$ cat config.mk
export PLATFORM = ihp-sg13g2
export DESIGN_NAME = sram_access_sequencer
export DESIGN_NICKNAME = d
export VERILOG_FILES = /design/src/rtl/sram_access_sequencer.sv
export SDC_FILE = /design/constraint.sdc
export NUM_CORES = 1
export LEC_CHECK = 0
export BUFFER_PORTS_ARGS = -buffer_cell sg13g2_buf_2
export CAP_MARGIN = 30
export CORE_UTILIZATION = 56
export CTS_CLUSTER_SIZE = 8
export DETAILED_ROUTE_END_ITERATION = 12
export PLACE_DENSITY = 0.88
export SLEW_MARGIN = 20
export SYNTH_ARGS = -nofsm -noshare
export SYNTH_HDL_FRONTEND = slang
export SYNTH_SLANG_ARGS = --single-unit
$ cat constraint.sdc
create_clock -name clk -period 1.8 [get_ports clk]
set_input_delay 0.36 -clock clk [delete_from_list [all_inputs] [get_ports clk]]
set_output_delay 0.36 -clock clk [all_outputs]
set_load 0.01 [all_outputs]
$ cat src/rtl/sram_access_sequencer.sv
// MEM-stage sequencer: splits each 32-bit load/store into two
// halfword phases on an external 16-bit asynchronous SRAM.
module sram_access_sequencer #(
  parameter int WAIT_CYCLES = 2,
  parameter int ADDR_BASE   = 1024
) (
  input  logic        clk,
  input  logic        rst,
  input  logic        rd_en,
  input  logic        wr_en,
  input  logic [31:0] address,
  input  logic [31:0] write_data,
  output logic [31:0] read_data,
  output logic        ready,
  output logic [17:0] sram_addr,
  output logic [15:0] sram_dq_out,
  input  logic [15:0] sram_dq_in,
  output logic        sram_dq_oe,
  output logic        sram_we_n
);

  typedef enum logic [1:0] {
    IDLE,
    LOW,
    HIGH,
    DONE
  } state_e;

  localparam logic [3:0] LAST = 4'(WAIT_CYCLES - 1);

  state_e      state_q, state_d;
  logic [3:0]  cnt_q, cnt_d;
  logic [16:0] word_q, word_d;
  logic [31:0] data_q, data_d;
  logic        op_q, op_d;
  logic [31:0] rdata_q, rdata_d;

  logic busy;
  logic hi;
  logic wr_act;

  always_comb begin
    state_d = state_q;
    cnt_d   = cnt_q;
    word_d  = word_q;
    data_d  = data_q;
    op_d    = op_q;
    rdata_d = rdata_q;
    unique case (state_q)
      IDLE: begin
        if (rd_en | wr_en) begin
          // wrap-around subtract, then keep the low 17 word bits
          word_d  = 17'((address - 32'(ADDR_BASE)) >> 2);
          data_d  = write_data;
          op_d    = wr_en;
          cnt_d   = '0;
          state_d = LOW;
        end
      end
      LOW: begin
        if (cnt_q == LAST) begin
          cnt_d   = '0;
          state_d = HIGH;
          if (!op_q) rdata_d[15:0] = sram_dq_in;
        end else begin
          cnt_d = cnt_q + 4'd1;
        end
      end
      HIGH: begin
        if (cnt_q == LAST) begin
          cnt_d   = '0;
          state_d = DONE;
          if (!op_q) rdata_d[31:16] = sram_dq_in;
        end else begin
          cnt_d = cnt_q + 4'd1;
        end
      end
      DONE: begin
        state_d = IDLE;
      end
      default: begin
        state_d = IDLE;
      end
    endcase
  end

  always_ff @(posedge clk) begin
    if (rst) begin
      state_q <= IDLE;
      cnt_q   <= '0;
      word_q  <= '0;
      data_q  <= '0;
      op_q    <= 1'b0;
      rdata_q <= '0;
    end else begin
      state_q <= state_d;
      cnt_q   <= cnt_d;
      word_q  <= word_d;
      data_q  <= data_d;
      op_q    <= op_d;
      rdata_q <= rdata_d;
    end
  end

  always_comb begin
    busy   = (state_q == LOW) || (state_q == HIGH);
    hi     = (state_q == HIGH);
    wr_act = busy && op_q;

    sram_addr   = busy ? {word_q, hi} : '0;
    sram_dq_out = '0;
    if (wr_act) sram_dq_out = hi ? data_q[31:16] : data_q[15:0];
    sram_dq_oe  = wr_act;
    sram_we_n   = !wr_act;
    read_data   = rdata_q;

    // request cycle already stalls the pipeline
    if (state_q == IDLE) ready = !(rd_en | wr_en);
    else                 ready = (state_q == DONE);
  end

endmodule

$ cat ihp-sg13g2_excerpts/config.mk
# Excerpt of ihp-sg13g2/config.mk
# The design's config.mk overrides what is set with ?=.
export DONT_USE_CELLS += \
sg13g2_lgcp_1 \
sg13g2_sighold \
sg13g2_slgcp_1 \
sg13g2_dfrbp_2
export IO_PLACER_V ?= Metal2
export IO_PLACER_H ?= Metal3
export MIN_ROUTING_LAYER    ?= Metal2
export MAX_ROUTING_LAYER    ?= Metal5
$ cat ihp-sg13g2_excerpts/tech.lef
# Excerpt of ihp-sg13g2/lef/sg13g2_tech.lef
LAYER Metal1
  TYPE ROUTING ;
  DIRECTION HORIZONTAL ;
  PITCH 0.42 ;
  WIDTH 0.16 ;
END Metal1
LAYER Metal2
  TYPE ROUTING ;
  DIRECTION VERTICAL ;
  PITCH 0.48 ;
  WIDTH 0.20 ;
END Metal2
LAYER Metal3
  TYPE ROUTING ;
  DIRECTION HORIZONTAL ;
  PITCH 0.42 ;
  WIDTH 0.20 ;
END Metal3
LAYER Metal4
  TYPE ROUTING ;
  DIRECTION VERTICAL ;
  PITCH 0.48 ;
  WIDTH 0.20 ;
END Metal4
LAYER Metal5
  TYPE ROUTING ;
  DIRECTION HORIZONTAL ;
  PITCH 0.42 ;
  WIDTH 0.20 ;
END Metal5
# Excerpt of ihp-sg13g2/lef/sg13g2_stdcell.lef
SITE CoreSite
  CLASS CORE ;
  SIZE 0.48 BY 3.78 ;
END CoreSite
$ cat ihp-sg13g2_excerpts/setRC.tcl
# Excerpt of ihp-sg13g2/setRC.tcl
# Resistance in kohm and capacitance in pF, per um of wire. Final timing uses extracted values instead.
set_layer_rc -layer Metal2 -resistance 2.53519E-03 -capacitance 1.69121E-04
set_layer_rc -layer Metal3 -resistance 1.54329E-03 -capacitance 1.82832E-04
set_layer_rc -layer Metal4 -resistance 6.31424E-04 -capacitance 1.66454E-04
set_layer_rc -layer Metal5 -resistance 6.84051E-04 -capacitance 8.57431E-05
set_wire_rc -signal -resistance 2.07259E-03 -capacitance 1.73072E-04
set_wire_rc -clock -resistance 2.48603E-03 -capacitance 1.44812E-04
$ cat ihp-sg13g2_excerpts/cells.lib
/* Excerpt of the cell library that the flow read, with its values unchanged. It holds, for a
   selection of cell families, the type with the most total area after synthesis of run 1. Some
   cells of the worst setup path after layout of run 1 are included. Some of that path's arcs have
   their delay table, with only the index points near the path's slews and loads. Of an arc's
   conditions, only those that set its delay on the path are kept. Further tables are examples, with
   their first few index points only. Other cells, attributes and tables are omitted. */
/* ihp-sg13g2/lib/sg13g2_stdcell_typ_1p20V_25C.lib */
library (sg13g2_stdcell_typ_1p20V_25C) {
  delay_model : table_lookup;
  capacitive_load_unit (1,pf);
  leakage_power_unit : "1pW";
  time_unit : "1ns";
  voltage_unit : "1V";
  nom_temperature : 25;
  nom_voltage : 1.2;
  operating_conditions (sg13g2_stdcell_typ_1p20V_25C) {
    process : 1;
    temperature : 25;
    voltage : 1.2;
  }
  power_lut_template (POWER_7x7ds1) {
    variable_1 : input_transition_time;
    variable_2 : total_output_net_capacitance;
  }
  lu_table_template (TIMING_DELAY_7x7ds1) {
    variable_1 : input_net_transition;
    variable_2 : total_output_net_capacitance;
  }
  power_lut_template (passive_POWER_7x1ds1) {
    variable_1 : input_transition_time;
  }
  cell (sg13g2_a21oi_1) {
    area : 9.072;
    cell_leakage_power : 114.477;
    pin (Y) {
      direction : "output";
      function : "!((A1*A2)+B1)";
      max_capacitance : 0.3;
    }
    pin (A1) {
      direction : "input";
      capacitance : 0.00301392;
    }
    pin (A2) {
      direction : "input";
      capacitance : 0.00304949;
    }
    pin (B1) {
      direction : "input";
      capacitance : 0.00287829;
    }
  }
  cell (sg13g2_and2_1) {
    area : 9.072;
    pin (X) {
      direction : "output";
      function : "(A*B)";
      max_capacitance : 0.3;
      timing () {
        related_pin : "B";
        timing_sense : positive_unate;
        timing_type : combinational;
        cell_rise (TIMING_DELAY_7x7ds1) {
          index_1 ("0.0966, 0.174");
          index_2 ("0.001, 0.0234");
          values ( \
            "0.101782, 0.171414", \
            "0.12286, 0.19369" \
          );
        }
      }
    }
    pin (A) {
      direction : "input";
      capacitance : 0.00254256;
    }
    pin (B) {
      direction : "input";
      capacitance : 0.00253612;
    }
  }
  cell (sg13g2_buf_1) {
    area : 7.2576;
    pin (X) {
      direction : "output";
      function : "A";
      max_capacitance : 0.3;
      timing () {
        related_pin : "A";
        timing_sense : positive_unate;
        timing_type : combinational;
        cell_rise (TIMING_DELAY_7x7ds1) {
          index_1 ("0.0966, 0.174, 0.3294");
          index_2 ("0.001, 0.0234, 0.039");
          values ( \
            "0.0829743, 0.149228, 0.192875", \
            "0.103788, 0.170779, 0.214343", \
            "0.132908, 0.202704, 0.246186" \
          );
        }
      }
    }
    pin (A) {
      direction : "input";
      capacitance : 0.00226339;
    }
  }
  cell (sg13g2_dfrbpq_1) {
    area : 48.9888;
    cell_leakage_power : 510.516;
    pin (Q) {
      direction : "output";
      function : "IQ";
      max_capacitance : 0.3;
      timing () {
        related_pin : "CLK";
        timing_sense : non_unate;
        timing_type : rising_edge;
        cell_rise (TIMING_DELAY_7x7ds1) {
          index_1 ("0.0186, 0.0966");
          index_2 ("0.001, 0.0234, 0.039, 0.0648");
          values ( \
            "0.156312, 0.221556, 0.264872, 0.336742", \
            "0.193883, 0.259702, 0.303134, 0.374646" \
          );
        }
      }
    }
    pin (CLK) {
      direction : "input";
      capacitance : 0.00276968;
      internal_power () {
        rise_power (passive_POWER_7x1ds1) {
          index_1 ("0.0186, 0.0966");
          values ( \
            "0.0110468, 0.0106605" \
          );
        }
      }
    }
    pin (D) {
      direction : "input";
      capacitance : 0.00141962;
    }
    pin (RESET_B) {
      direction : "input";
      capacitance : 0.00508666;
    }
    ff (IQ,IQN) {
      clear : "RESET_B'";
      clocked_on : "CLK";
      next_state : "D";
    }
  }
  cell (sg13g2_nand2_1) {
    area : 7.2576;
    cell_leakage_power : 81.2456;
    pin (Y) {
      direction : "output";
      function : "!(A*B)";
      max_capacitance : 0.3;
      internal_power () {
        related_pin : "B";
        rise_power (POWER_7x7ds1) {
          index_1 ("0.0186, 0.0966");
          index_2 ("0.001, 0.0234, 0.039");
          values ( \
            "0.00191815, 0.00206323, 0.00203896", \
            "0.00176814, 0.00192937, 0.00193448" \
          );
        }
      }
    }
    pin (A) {
      direction : "input";
      capacitance : 0.00288593;
    }
    pin (B) {
      direction : "input";
      capacitance : 0.00297812;
    }
  }
  cell (sg13g2_xor2_1) {
    area : 14.5152;
    pin (X) {
      direction : "output";
      function : "(A^B)";
      max_capacitance : 0.3;
      timing () {
        related_pin : "A";
        timing_sense : positive_unate;
        timing_type : combinational;
        when : "!B";
        cell_rise (TIMING_DELAY_7x7ds1) {
          index_1 ("0.0966, 0.174, 0.3294");
          index_2 ("0.001, 0.0234");
          values ( \
            "0.108702, 0.241829", \
            "0.133612, 0.266107", \
            "0.170334, 0.302101" \
          );
        }
      }
    }
    pin (A) {
      direction : "input";
      capacitance : 0.00574527;
    }
    pin (B) {
      direction : "input";
      capacitance : 0.00513561;
    }
  }
}
Word-level counts from Yosys, hierarchy flattened:

Index checks and enable logic that the tools add are counted.

* flip-flop bits (word level): 88
* input bits: 84
* output and inout bits: 69
* logic and storage cells: 41

* $add $sub $neg: 2
* equality and inequality tests: 7
* multiplexer cells: 11
* bitwise operators: 2
* reduce and logical (&&, ||, !) cells: 12

Operator list (number)
* 2-to-1 mux 16 bit: 2
* subtractor 19 x 11 -> 19 bit, second input constant: 1
* 2-to-1 mux 18 bit: 1
* AND reduction 3 bit: 3
* 2-to-1 mux 4 bit: 2
* one-hot mux 2 bit (4 select lines): 1
* one-hot mux 4 bit (2 select lines): 1
* 2-to-1 mux 2 bit: 3
* adder 4 x 1 -> 4 bit, second input constant: 1
* == test 2 bit, second input constant: 2
* == test 4 x 1 -> 1 bit, second input constant: 1
* inequality test 2 bit, second input constant: 2
* AND reduction 2 bit: 2
* == test 2 x 1 -> 1 bit, second input constant: 1
* zero test 1 bit: 2
* zero test 2 bit: 1
* inequality test 2 x 1 -> 1 bit, second input constant: 1
* nonzero test 2 bit: 1
* OR reduction 2 bit: 1
* logical AND 1 bit: 1
* logical OR 1 bit: 1
* 2-to-1 mux 1 bit: 1
* inverter 1 bit: 1
* OR 1 bit: 1

Longest topological paths before layout:

Gate-level depths: netlist of run 1.

* depth in word-level cells: 4
* gate-level depth with buffers: 7
* depth with buffers taken out: 4

Least setup slack after synthesis of run 1:

Ideal clock, no wire load.

* path type: reg2out
* from: reg state_q[0]
* to: out sram_dq_out[10]
* arrival time: 0.876 ns
* required time: 1.440 ns
* setup slack: 0.564 ns
* cell stages (with the launch flop): 5
* path buffers: 1
* cell sequence: dfrbpq_1 -> xor2_1 -> nand2_1 -> buf_1 -> a21oi_1

* cells in the longest elaborated chain, start to end: 4
* elaborated cells between the ends (all ways): 6
* those cells by class: eq/ne (2); mux (2); reduce/logical (2)

RTL lines
* start, declared: line 31 `state_e state_q, state_d;`
* start signal, assigned: line 96 `state_q <= state_d;`
* == test 2 x 1 -> 1 bit / == test 2 bit (equally long branches): line 106, 107
* logical OR 1 bit: line 106 `busy = (state_q == LOW) || (state_q == HIGH);`
* logical AND 1 bit: line 108 `wr_act = busy && op_q;`
* 2-to-1 mux 16 bit (*): line 112 `if (wr_act) sram_dq_out = hi ? data_q[31:16] : data_q[15:0];`
* end, declared: line 16 `output logic [15:0] sram_dq_out,`

Mark *: on every way between the ends. The rest lies on a longest branch, timed or not.

Worst setup path in the final report of run 1:

* from: reg state_q[1]
* to: out sram_addr[8]

* cells in the longest elaborated chain, start to end: 3
* elaborated cells between the ends (all ways): 4
* those cells by class: eq/ne (2); mux (1); reduce/logical (1)

RTL lines
* == test 2 x 1 -> 1 bit / == test 2 bit (equally long branches): line 106
* logical OR 1 bit (*): line 106
* 2-to-1 mux 18 bit (*): line 110 `sram_addr = busy ? {word_q, hi} : '0;`
* end, declared: line 15 `output logic [17:0] sram_addr,`

Marks and branches as above.

Cells and area after synthesis of run 1, for the excerpt's cell types:

Cells by type
* dfrbpq_1: number 88, area of all instances 4311.0 um^2
* nand2_1: number 162, area of all instances 1175.7 um^2
* a21oi_1: number 79, area of all instances 716.7 um^2
* and2_1: number 19, area of all instances 172.4 um^2
* buf_1: number 20, area of all instances 145.2 um^2
* xor2_1: number 5, area of all instances 72.6 um^2
* other types (27): number 109, area of all instances 1239.2 um^2
* all cells: number 482, area of all instances 7832.7 um^2

Worst setup path after layout of run 1, arc by arc:

Loads are pin plus wire capacitance. Wire resistance can move a delay away from a plain table lookup.

* path type: reg2out
* clock arrival at the launching flip-flop: 0.3243 ns

Arc by arc
* dfrbpq_1: arc CLK->Q, edge in and out rise->rise, wire delay to the input 0.0000 ns, input slew 0.0321 ns, fanout 5, load capacitance 0.0268 pF, cell delay 0.2375 ns, arrival at the output 0.5618 ns
* xor2_1: arc A->X, edge in and out rise->rise, wire delay to the input 0.0001 ns, input slew 0.1145 ns, fanout 2, load capacitance 0.0095 pF, cell delay 0.1650 ns, arrival at the output 0.7269 ns
* buf_1: arc A->X, edge in and out rise->rise, wire delay to the input 0.0001 ns, input slew 0.1077 ns, fanout 7, load capacitance 0.0300 pF, cell delay 0.1706 ns, arrival at the output 0.8976 ns
* buf_1: arc A->X, edge in and out rise->rise, wire delay to the input 0.0003 ns, input slew 0.1283 ns, fanout 8, load capacitance 0.0329 pF, cell delay 0.1844 ns, arrival at the output 1.0823 ns
* and2_1: arc B->X, edge in and out rise->rise, wire delay to the input 0.0004 ns, input slew 0.1401 ns, fanout 1, load capacitance 0.0072 pF, cell delay 0.1329 ns, arrival at the output 1.2157 ns
* buf_2: arc A->X, edge in and out rise->rise, wire delay to the input 0.0001 ns, input slew 0.0434 ns, fanout 1, load capacitance 0.0138 pF, cell delay 0.0876 ns, arrival at the output 1.3034 ns

* arrival time: 1.3035 ns
* required time: 1.4400 ns
* setup slack: 0.1365 ns

==> results of run 1 <==
[cells in the final DEF, fill, tap and decap left out, types with 2 or more instances in the layout]
| master | instances |
|---|---|
| nand4_1 | 2 |
| buf_2 | 142 |
| or4_1 | 2 |
| and2_1 | 19 |
| nor3_1 | 5 |
| inv_1 | 11 |
| a21oi_1 | 79 |
| tiehi | 88 |
| or2_1 | 2 |
| nand2_1 | 162 |
| buf_4 | 3 |
| nor4_2 | 2 |
| xnor2_1 | 4 |
| nor2b_1 | 4 |
| a21oi_2 | 20 |
| buf_1 | 43 |
| nor2_1 | 8 |
| o21ai_1 | 9 |
| nand2_2 | 20 |
| buf_8 | 16 |
| dfrbpq_1 | 88 |
| nand2b_2 | 3 |
| nand2b_1 | 2 |
| xor2_1 | 5 |
[cell families (layout without fill, tap and decap cells)]
group,after synthesis,after routing
xor+xnor,9,9
mux,1,1
other cells,1,88
compound gates,111,111
buf+inv,37,216
simple gates,235,235
flops,88,88
[layer usage]
metal / share of wire / global-route usage / up-vias
Metal5: 0 / 0 / -
Metal4: 0.035 / 0.002330 / 0
Metal3: 0.40 / 0.1385 / 100
Metal2: 0.56 / 0.2638 / 1697
Metal1: - / - / 2082
[final cells by class]
| cell class | instances | area [um^2] | area share |
|---|---|---|---|
| multi-input cells | 356 | 3199 | 0.3125 |
| inverters | 4 | 23.59 | 0.002304 |
| repair buffers | 187 | 1629 | 0.1592 |
| clock buffers | 17 | 391.9 | 0.03828 |
| clock inverters | 8 | 43.55 | 0.004254 |
| flip-flops and latches | 88 | 4311 | 0.4211 |
| tie cells | 88 | 638.7 | 0.06239 |
[report_power, final]
| part | internal [W] | switching [W] |
|---|---|---|
| Sequential | 0.00279 | 0.0000447 |
| Clock | 0.000683 | 0.000493 |
| Combinational | 0.000174 | 0.000264 |
| Total | 0.00365 | 0.000802 |
[worst min-delay path, stage by stage]
cell and delay, ns:
buf_2 0.06, nand2_1 0.03, a21oi_1 0.05
[worst max-delay path by stage]
stage,to,from,cells past startpoint,slack [ns]
2_1_floorplan,sram_dq_out[10],state_q[0],4,0.56
3_3_place_gp,read_data[20],state_q[0],5,0.39
3_5_place_dp,read_data[17],state_q[0],5,0.35
4_1_cts,sram_dq_out[14],state_q[0],6,0.08
5_1_grt,sram_addr[11],state_q[1],5,0.02
6_report,sram_addr[8],state_q[1],5,0.14
[what timing repair did]
item,CTS,global route
hold buffers,0,0
resized for setup,0,1
setup endpoints to repair,0,12
setup buffers,0,0
[stage by stage]
step	setup slack (ns)	hold slack (ns)	area, um^2
finish	0.1365	0.1996	10240
CTS	0.07975	0.1824	10230
detailed placement	0.3506	0.2910	9796
global placement	0.3862	0.2836	9796
global route	0.01703	0.1709	10240
floorplan	0.5635	0.2722	8464
[sequential cells by signal, indices dropped and copies added, names as in the netlist]
name,flops
read_data,32
data_q,32
word_q,17
op_q,1
state_q,2
cnt_q,4
==> impl_metrics.json, run 1 <==
{
  "violations": "fanout limit",
  "yosysMostFrequentCell": "nand2_1",
  "startpoint_type": "flip-flop",
  "synthDistinctLibCells": 33,
  "drt_first_iter_violations": 232,
  "vias": 3879,
  "maxCapViolCount": 0,
  "root_buffer": "buf_4",
  "critPathSlowestCell": "dfrbpq_1",
  "post_drt_wl_per_cell_um": 22.25,
  "pin_count": 153,
  "antenna_found_initial": 0,
  "hold-path-endpoint": "data_q[25]",
  "grt.total_usage": 0.09727,
  "finalHoldViolations": 0,
  "cts_tree": "done",
  "synth_top_area_share": 0.5504,
  "dieHeight_um": 153.3,
  "core_area_um2": 13340,
  "fin_total_pwr_w": 0.004453,
  "fill_cells": 607,
  "fin_worst_skew_ns": 0.006714,
  "dp.cells": 723,
  "end_kind": "output pin",
  "clk_latency_ns": 0.33,
  "crit_top_cell": "buf_1",
  "ir_drop_mv": 6.888,
  "layout-drive-gt1-share": 0.2781,
  "hold_path_depth": 3,
  "synth_top_cell_by_area": "dfrbpq_1",
  "drv_fanout": 1,
  "grt_pass1_wl_um": 26050,
  "timing.final.crit_share": 0.9242,
  "synth_seq_cells": 88,
  "wl_metal2_um": 9382,
  "overflow": 0,
  "grt_pass1_vias": 4089,
  "ys_seq_area_frac": 0.5504,
  "yosys_warnings": 1,
  "regToRegSetupSlack_ns": 0.43,
  "diodes": 0,
  "htree_num_levels": 4,
  "critPathArrivalTime_ns": 1.30,
  "start_util": 0.5873,
  "fmax_mhz": 601.1,
  "rr_endpoint": "read_data[17]",
  "path_cells": "xor2_1, buf_1, buf_1, and2_1, buf_2",
  "synth_comb_area_leader": "simple AND/OR/NAND/NOR gates",
  "clock-sinks": 88,
  "relSlewSlack": 0.8246,
  "layout.cells.non_filler": 748,
  "status": "finished with violations",
  "cp.buffers_inverters": 3,
  "grt_max_degree": 17,
  "tap_cells": 0,
  "crit_type": "reg2out",
  "die_width_um": 153.3,
  "antenna_left": 0,
  "syn-instance-count": 482,
  "wl_um": 16640,
  "drc": 0,
  "avgSynthCellArea_um2": 16.25,
  "final_nets": 826,
  "path_delay_family": "buffers and inverters",
  "crit_path_max_incr_delay_ns": 0.24,
  "dieArea_um2": 23490,
  "syn_to_final_growth_pct": 30.69,
  "crit_fanout": 8,
  "route.metal4.wl_um": 589,
  "r2r_start": "state_q[0]",
  "clk_pin_slew_ns": 0.03,
  "yosys-top-cells-count": "nand2_1, dfrbpq_1, a21oi_1",
  "setup_viol": 0,
  "setup_tns_ns": 0,
  "netlist_area_um2": 7833,
  "synth-simple-area-share": 0.2448,
  "synth.area.top_cells": "dfrbpq_1, nand2_1, a21oi_1",
  "cts.path.max_buffers": 2,
  "hp-start": "write_data[25]",
  "synth.area.mux_share": 0.002316,
  "synthFlopType": "dfrbpq_1",
  "min_path_type": "in2reg",
  "numCtsBuffers": 17,
  "tightest_slew_ns": 0.4398,
  "dr.pass1.iters": 4,
  "slew_violations": 0,
  "metal3_length_um": 6670,
  "place.gp.congestion": 0.5684,
  "power_leakage_nw": 250.4,
  "fin_util": 0.7676,
  "fp-row-count": 30,
  "worst_r2r_path_depth": 5,
  "cellPowerDensity_nw_per_um2": 435.0,
  "min_period_ns": 1.664,
  "via_per_inst": 5.186,
  "rsz0062_at_grt": "false",
  "portBuffers": 137,
  "synth_compound_area_frac": 0.1438,
  "synth_xor_area_frac": 0.01668,
  "dp_hpwl_um": 13550,
  "crit_required_ns": 1.44
}
(Power assumes the default switching activity.)
==> inputs of run 2 (changes only) <==
--- a/config.mk
+++ b/config.mk
@@ -7,10 +7,9 @@
 export LEC_CHECK = 0
 export BUFFER_PORTS_ARGS = -buffer_cell sg13g2_buf_2
 export CAP_MARGIN = 30
-export CORE_UTILIZATION = 56
+export CORE_UTILIZATION = 37
 export CTS_CLUSTER_SIZE = 8
 export DETAILED_ROUTE_END_ITERATION = 12
-export PLACE_DENSITY = 0.88
 export SLEW_MARGIN = 20
 export SYNTH_ARGS = -nofsm -noshare
 export SYNTH_HDL_FRONTEND = slang
==> constraint.sdc (replaced) <==
create_clock -name clk -period 1.85 [get_ports clk]
set_input_delay 0.37 -clock clk [delete_from_list [all_inputs] [get_ports clk]]
set_output_delay 0.37 -clock clk [all_outputs]
set_load 0.01 [all_outputs]
==> impl_metrics.json, run 2 (same netlist as run 1, synthesis figures left out) <==
{
  "fmax_mhz": 578.2,
  "critPathArrivalTime_ns": 1.36,
  "r2r_start": "state_q[0]",
  "via_per_inst": 5.112,
  "regToRegSetupSlack_ns": 0.50,
  "multi_input_comb_area_um2": 3199,
  "finalHoldViolations": 0,
  "numCtsBuffers": 17,
  "maxCapViolCount": 0,
  "cts_tree": "done",
  "stdcell_area_um2": 10600,
  "wl_um": 17380,
  "clk_pin_slew_ns": 0.03,
  "fin_util": 0.5090,
  "dieHeight_um": 180.5,
  "dieArea_um2": 32580,
  "dp_hpwl_um": 14220,
  "slew_violations": 0,
  "cts_hold_buf": 0,
  "final_nets": 827,
  "drc": 0,
  "root_buffer": "buf_8",
  "grt_pass1_wl_um": 26990,
  "combPwrFrac": 0.082,
  "clk_latency_ns": 0.30,
  "min_path_type": "in2reg",
  "crit_required_ns": 1.48,
  "drv_fanout": 1,
  "crit_start": "state_q[1]",
  "grt_max_degree": 17,
  "clkPwrFrac": 0.374,
  "swShare": 0.1759,
  "timing.final.crit_share": 0.9349,
  "seqPwrFrac": 0.543,
  "layout-drive-gt1-share": 0.2830,
  "p_sw_w": 0.0008962,
  "clock-sinks": 88,
  "pin_count": 153,
  "fin_worst_skew_ns": 0.01230,
  "core_area_um2": 20820,
  "syn_to_final_growth_pct": 35.30,
  "fill_cells": 1220,
  "layout_commonest_cell": "nand2_1",
  "portBuffers": 137,
  "rr_endpoint": "read_data[27]",
  "diodes": 0,
  "place.gp.congestion": 0.5480,
  "timing.final.ws_setup_ns": 0.1205,
  "die_width_um": 180.5,
  "startpoint_type": "flip-flop",
  "violations": "fanout limit",
  "min_period_ns": 1.730,
  "crit_fanout": 8,
  "rsz0062_at_grt": "true",
  "end_kind": "output pin",
  "setup.worst_path.end": "sram_dq_out[2]",
  "post_drt_wl_per_cell_um": 23.20,
  "start_util": 0.3762,
  "cellPowerDensity_nw_per_um2": 480.7,
  "vias": 3829,
  "fp-row-count": 38,
  "layout_common_cells": "nand2_1, buf_2, dfrbpq_1, tiehi, a21oi_1",
  "ir_drop_mv": 15.54,
  "grt.total_usage": 0.07263,
  "antenna_found_initial": 0,
  "worst_r2r_path_depth": 5,
  "regArea_um2": 4311,
  "power_leakage_nw": 695.9,
  "dp_slack_ns": 0.3703,
  "status": "finished with violations",
  "grt_pass1_vias": 4060,
  "cts.path.max_buffers": 2,
  "tap_cells": 0,
  "internal_power_w": 0.004197,
  "holdWs_ns": 0.2449,
  "antenna_left": 0,
  "post_dp_cell_area_um2": 9796,
  "drt_first_iter_violations": 146,
  "tightest_slew_ns": 0.4035,
  "setup_viol": 0,
  "dr.pass1.iters": 4,
  "overflow": 0,
  "htree_num_levels": 4,
  "crit_type": "reg2out",
  "relSlewSlack": 0.8391
}
[run 2: critical path: stages (launching register included)]
cell and delay [ns]:
dfrbpq_1 0.24, xor2_1 0.16, nand2_1 0.22, buf_1 0.20, a21oi_1 0.14, buf_2 0.12
[run 2: layer usage]
layer | wire, um | global-route usage
Metal5 | 0 | 0
Metal4 | 233 | 0
Metal3 | 7813 | 0.1178
Metal2 | 9329 | 0.1794
[run 2: power groups by stage]
stage / sequential (W) / combinational, W / clock, W
2_1_floorplan: 0.00278 / 0.000246 / 0
3_3_place_gp: 0.00279 / 0.000411 / 0
3_5_place_dp: 0.00279 / 0.000419 / 0
4_1_cts: 0.00277 / 0.000421 / 0.00194
5_1_grt: 0.00278 / 0.000472 / 0.00203
6_report: 0.00277 / 0.000420 / 0.00191
[run 2: layout make-up]
| class | count | share of cell area |
|---|---|---|
| Clock buffer | 17 | 0.07071 |
| Clock inverter | 8 | 0.004109 |
| Inverter | 4 | 0.002226 |
| Multi-Input combinational cell | 356 | 0.3018 |
| Sequential cell | 88 | 0.4068 |
| Tie cell | 88 | 0.06026 |
| Timing Repair Buffer | 188 | 0.1541 |
[run 2: through the flow]
| step | cells | TNS, ns | total power, W |
|---|---|---|---|
| finish | 749 | 0 | 0.005094 |
| global route | 749 | -0.04743 | 0.005275 |
| CTS | 749 | 0 | 0.005134 |
| detailed placement | 724 | 0 | 0.003211 |
| global placement | 724 | 0 | 0.003199 |
| floorplan | 569 | 0 | 0.003023 |
[run 2: worst min-delay path by stage]
stage              startpoint      endpoint  slack (ns)  depth (start not counted)
2_1_floorplan       word_q[9]     word_q[9]        0.27                          2
3_3_place_gp     read_data[1]  read_data[1]        0.29                          2
3_5_place_dp     read_data[1]  read_data[1]        0.29                          2
4_1_cts         write_data[9]     data_q[9]        0.23                          3
5_1_grt         write_data[5]     data_q[5]        0.20                          3
6_report       write_data[14]    data_q[14]        0.24                          3
[run 2: repair_timing]
item                       4_1_cts  5_1_grt
setup endpoints to repair        0       19
gates resized for setup          0        3
hold endpoints to repair         0        0
setup buffers                    0        0
==> inputs of run 3 (changes only) <==
--- a/config.mk
+++ b/config.mk
@@ -8,8 +8,9 @@
 export BUFFER_PORTS_ARGS = -buffer_cell sg13g2_buf_2
 export CAP_MARGIN = 30
 export CORE_UTILIZATION = 37
-export CTS_CLUSTER_SIZE = 8
+export CTS_CLUSTER_SIZE = 6
 export DETAILED_ROUTE_END_ITERATION = 12
+export GPL_TIMING_DRIVEN = 0
 export SLEW_MARGIN = 20
 export SYNTH_ARGS = -nofsm -noshare
 export SYNTH_HDL_FRONTEND = slang
==> impl_metrics.json, run 3 (same netlist as run 1, synthesis figures left out) <==
{
  "slew_violations": 0,
  "cts.path.max_buffers": 2,
  "layout_commonest_cell": "nand2_1",
  "dp.cells": 735,
  "cellPowerDensity_nw_per_um2": 476.2,
  "crit_path_max_incr_delay_ns": 0.21,
  "violations": "fanout limit",
  "critPathArrivalTime_ns": 1.39,
  "core_area_um2": 20820,
  "via_per_inst": 5.204,
  "power_leakage_nw": 688.1,
  "cp.buffers_inverters": 5,
  "clk_latency_ns": 0.29,
  "fp-row-count": 38,
  "dp_hpwl_um": 15710,
  "grt_max_degree": 17,
  "timing.final.ws_setup_ns": 0.09136,
  "fin_worst_skew_ns": 0.004384,
  "dr.pass1.iters": 4,
  "wl_metal2_um": 9953,
  "clock-sinks": 88,
  "layout-drive-gt1-share": 0.2923,
  "portBuffers": 136,
  "grt_pass1_vias": 4215,
  "wl_um": 19030,
  "htree_num_levels": 4,
  "min_period_ns": 1.759,
  "path_delay_family": "buffers and inverters",
  "critPathSlowestCell": "dfrbpq_2",
  "setup_viol": 0,
  "layout.cells.non_filler": 763,
  "overflow": 0,
  "vias": 3971,
  "top_layer_used": "Metal5",
  "ir_drop_mv": 4.946,
  "grt.total_usage": 0.07964,
  "crit_fanout": 8,
  "relSlewSlack": 0.8277,
  "antenna_left": 0,
  "fmax_mhz": 568.6,
  "combPwrFrac": 0.090,
  "die_width_um": 180.5,
  "p_sw_w": 0.0009231,
  "metal3_length_um": 8544,
  "pin_count": 153,
  "place.gp.congestion": 0.5512,
  "cts_tree": "done",
  "diodes": 0,
  "swShare": 0.1797,
  "antenna_found_initial": 0,
  "drv_fanout": 1,
  "route.metal4.wl_um": 523,
  "tightest_slew_ns": 0.4321,
  "status": "finished with violations",
  "drt_first_iter_violations": 188,
  "grt_pass1_wl_um": 28990,
  "post_drt_wl_per_cell_um": 24.94,
  "crit_type": "reg2out",
  "root_buffer": "buf_8",
  "layout_common_cells": "nand2_1, buf_2, tiehi",
  "startpoint_type": "flip-flop",
  "clkPwrFrac": 0.371,
  "dp_slack_ns": 0.1093,
  "timing.final.crit_share": 0.9506,
  "drc": 0,
  "end_kind": "output pin",
  "clk_pin_slew_ns": 0.03,
  "min_path_type": "in2reg",
  "numCtsBuffers": 17,
  "final_nets": 841,
  "crit_required_ns": 1.48,
  "crit_top_cell": "buf_2",
  "dieHeight_um": 180.5,
  "syn_to_final_growth_pct": 37.69,
  "dieArea_um2": 32580,
  "finalHoldViolations": 0,
  "internal_power_w": 0.004212,
  "path_cells": "xor2_1, buf_1, buf_2, buf_1, buf_2, and2_1, buf_2",
  "start_util": 0.3762,
  "maxCapViolCount": 0,
  "rsz0062_at_grt": "true",
  "seqPwrFrac": 0.539,
  "tap_cells": 0
}
==> run 3: changes by cell type in the layout (fill, tap and decap cells not counted), moves of 2 or more <==
cell      change
dfrbpq_2      +2
buf_1         +6
dfrbpq_1      -2
buf_4         +3
buf_2         +2
buf_8         +3
==> run 3: area by class of cell <==
type                       instances  area [um^2]
multi-input combinational        356         3202
buffer                            33        297.6
sequential                        88         4315
clock buffer                      17        749.3
fill                            1204        10040
timing repair buffer             169         1511
tie                               88        638.7
clock inverter                     8        43.55
inverter                           4        27.22
==> run 3: timing repair <==
action	4_1_cts	5_1_grt
hold buffers	0	0
setup buffers	3	0
pin swaps	1	0
endpoints found under the setup margin	17	15
gates resized for setup	11	4
==> run 3: tightest hold or removal path, stage by stage <==
cell and delay (ns):
buf_2 0.06, nand2_1 0.03, a21oi_1 0.05
==> run 3: final timing paths <==
check / from / end / slack (ns) / cells past startpoint
worst min register to register: word_q[5] / word_q[5] / 0.29 / 2
worst max register to register: state_q[1] / data_q[4] / 0.36 / 8
worst min-delay path: write_data[19] / data_q[19] / 0.25 / 3
worst max-delay path: state_q[0] / sram_addr[10] / 0.09 / 7
==> run 3: power groups by stage <==
stage	Combinational, W	Sequential, W	Clock (W)
4_1_cts	0.000461	0.00277	0.00194
3_3_place_gp	0.000410	0.00279	0
2_1_floorplan	0.000246	0.00278	0
5_1_grt	0.000517	0.00278	0.00201
3_5_place_dp	0.000449	0.00279	0
6_report	0.000461	0.00277	0.00191
==> run 3: routing by layer <==
| metal | vias to the layer above | global-route usage |
|---|---|---|
| Metal2 | 1761 | 0.1984 |
| Metal3 | 94 | 0.1280 |
| Metal4 | 2 | 0 |
| Metal1 | 2114 | - |
| Metal5 | - | 0 |
==> run 3: stage by stage <==
| stage | instance area, um^2 | power [W] | TNS (ns) | utilization | hold WS, ns |
|---|---|---|---|---|---|
| finish | 10780 | 0.005136 | 0 | 0.5180 | 0.2463 |
| global route | 10780 | 0.005308 | -0.1821 | 0.5180 | 0.2254 |
| CTS | 10760 | 0.005169 | 0 | 0.5170 | 0.2316 |
| detailed placement | 9916 | 0.003239 | 0 | 0.4762 | 0.2861 |
| global placement | 9698 | 0.003197 | 0 | 0.4658 | 0.2826 |
| floorplan | 8464 | 0.003023 | 0 | - | 0.2722 |
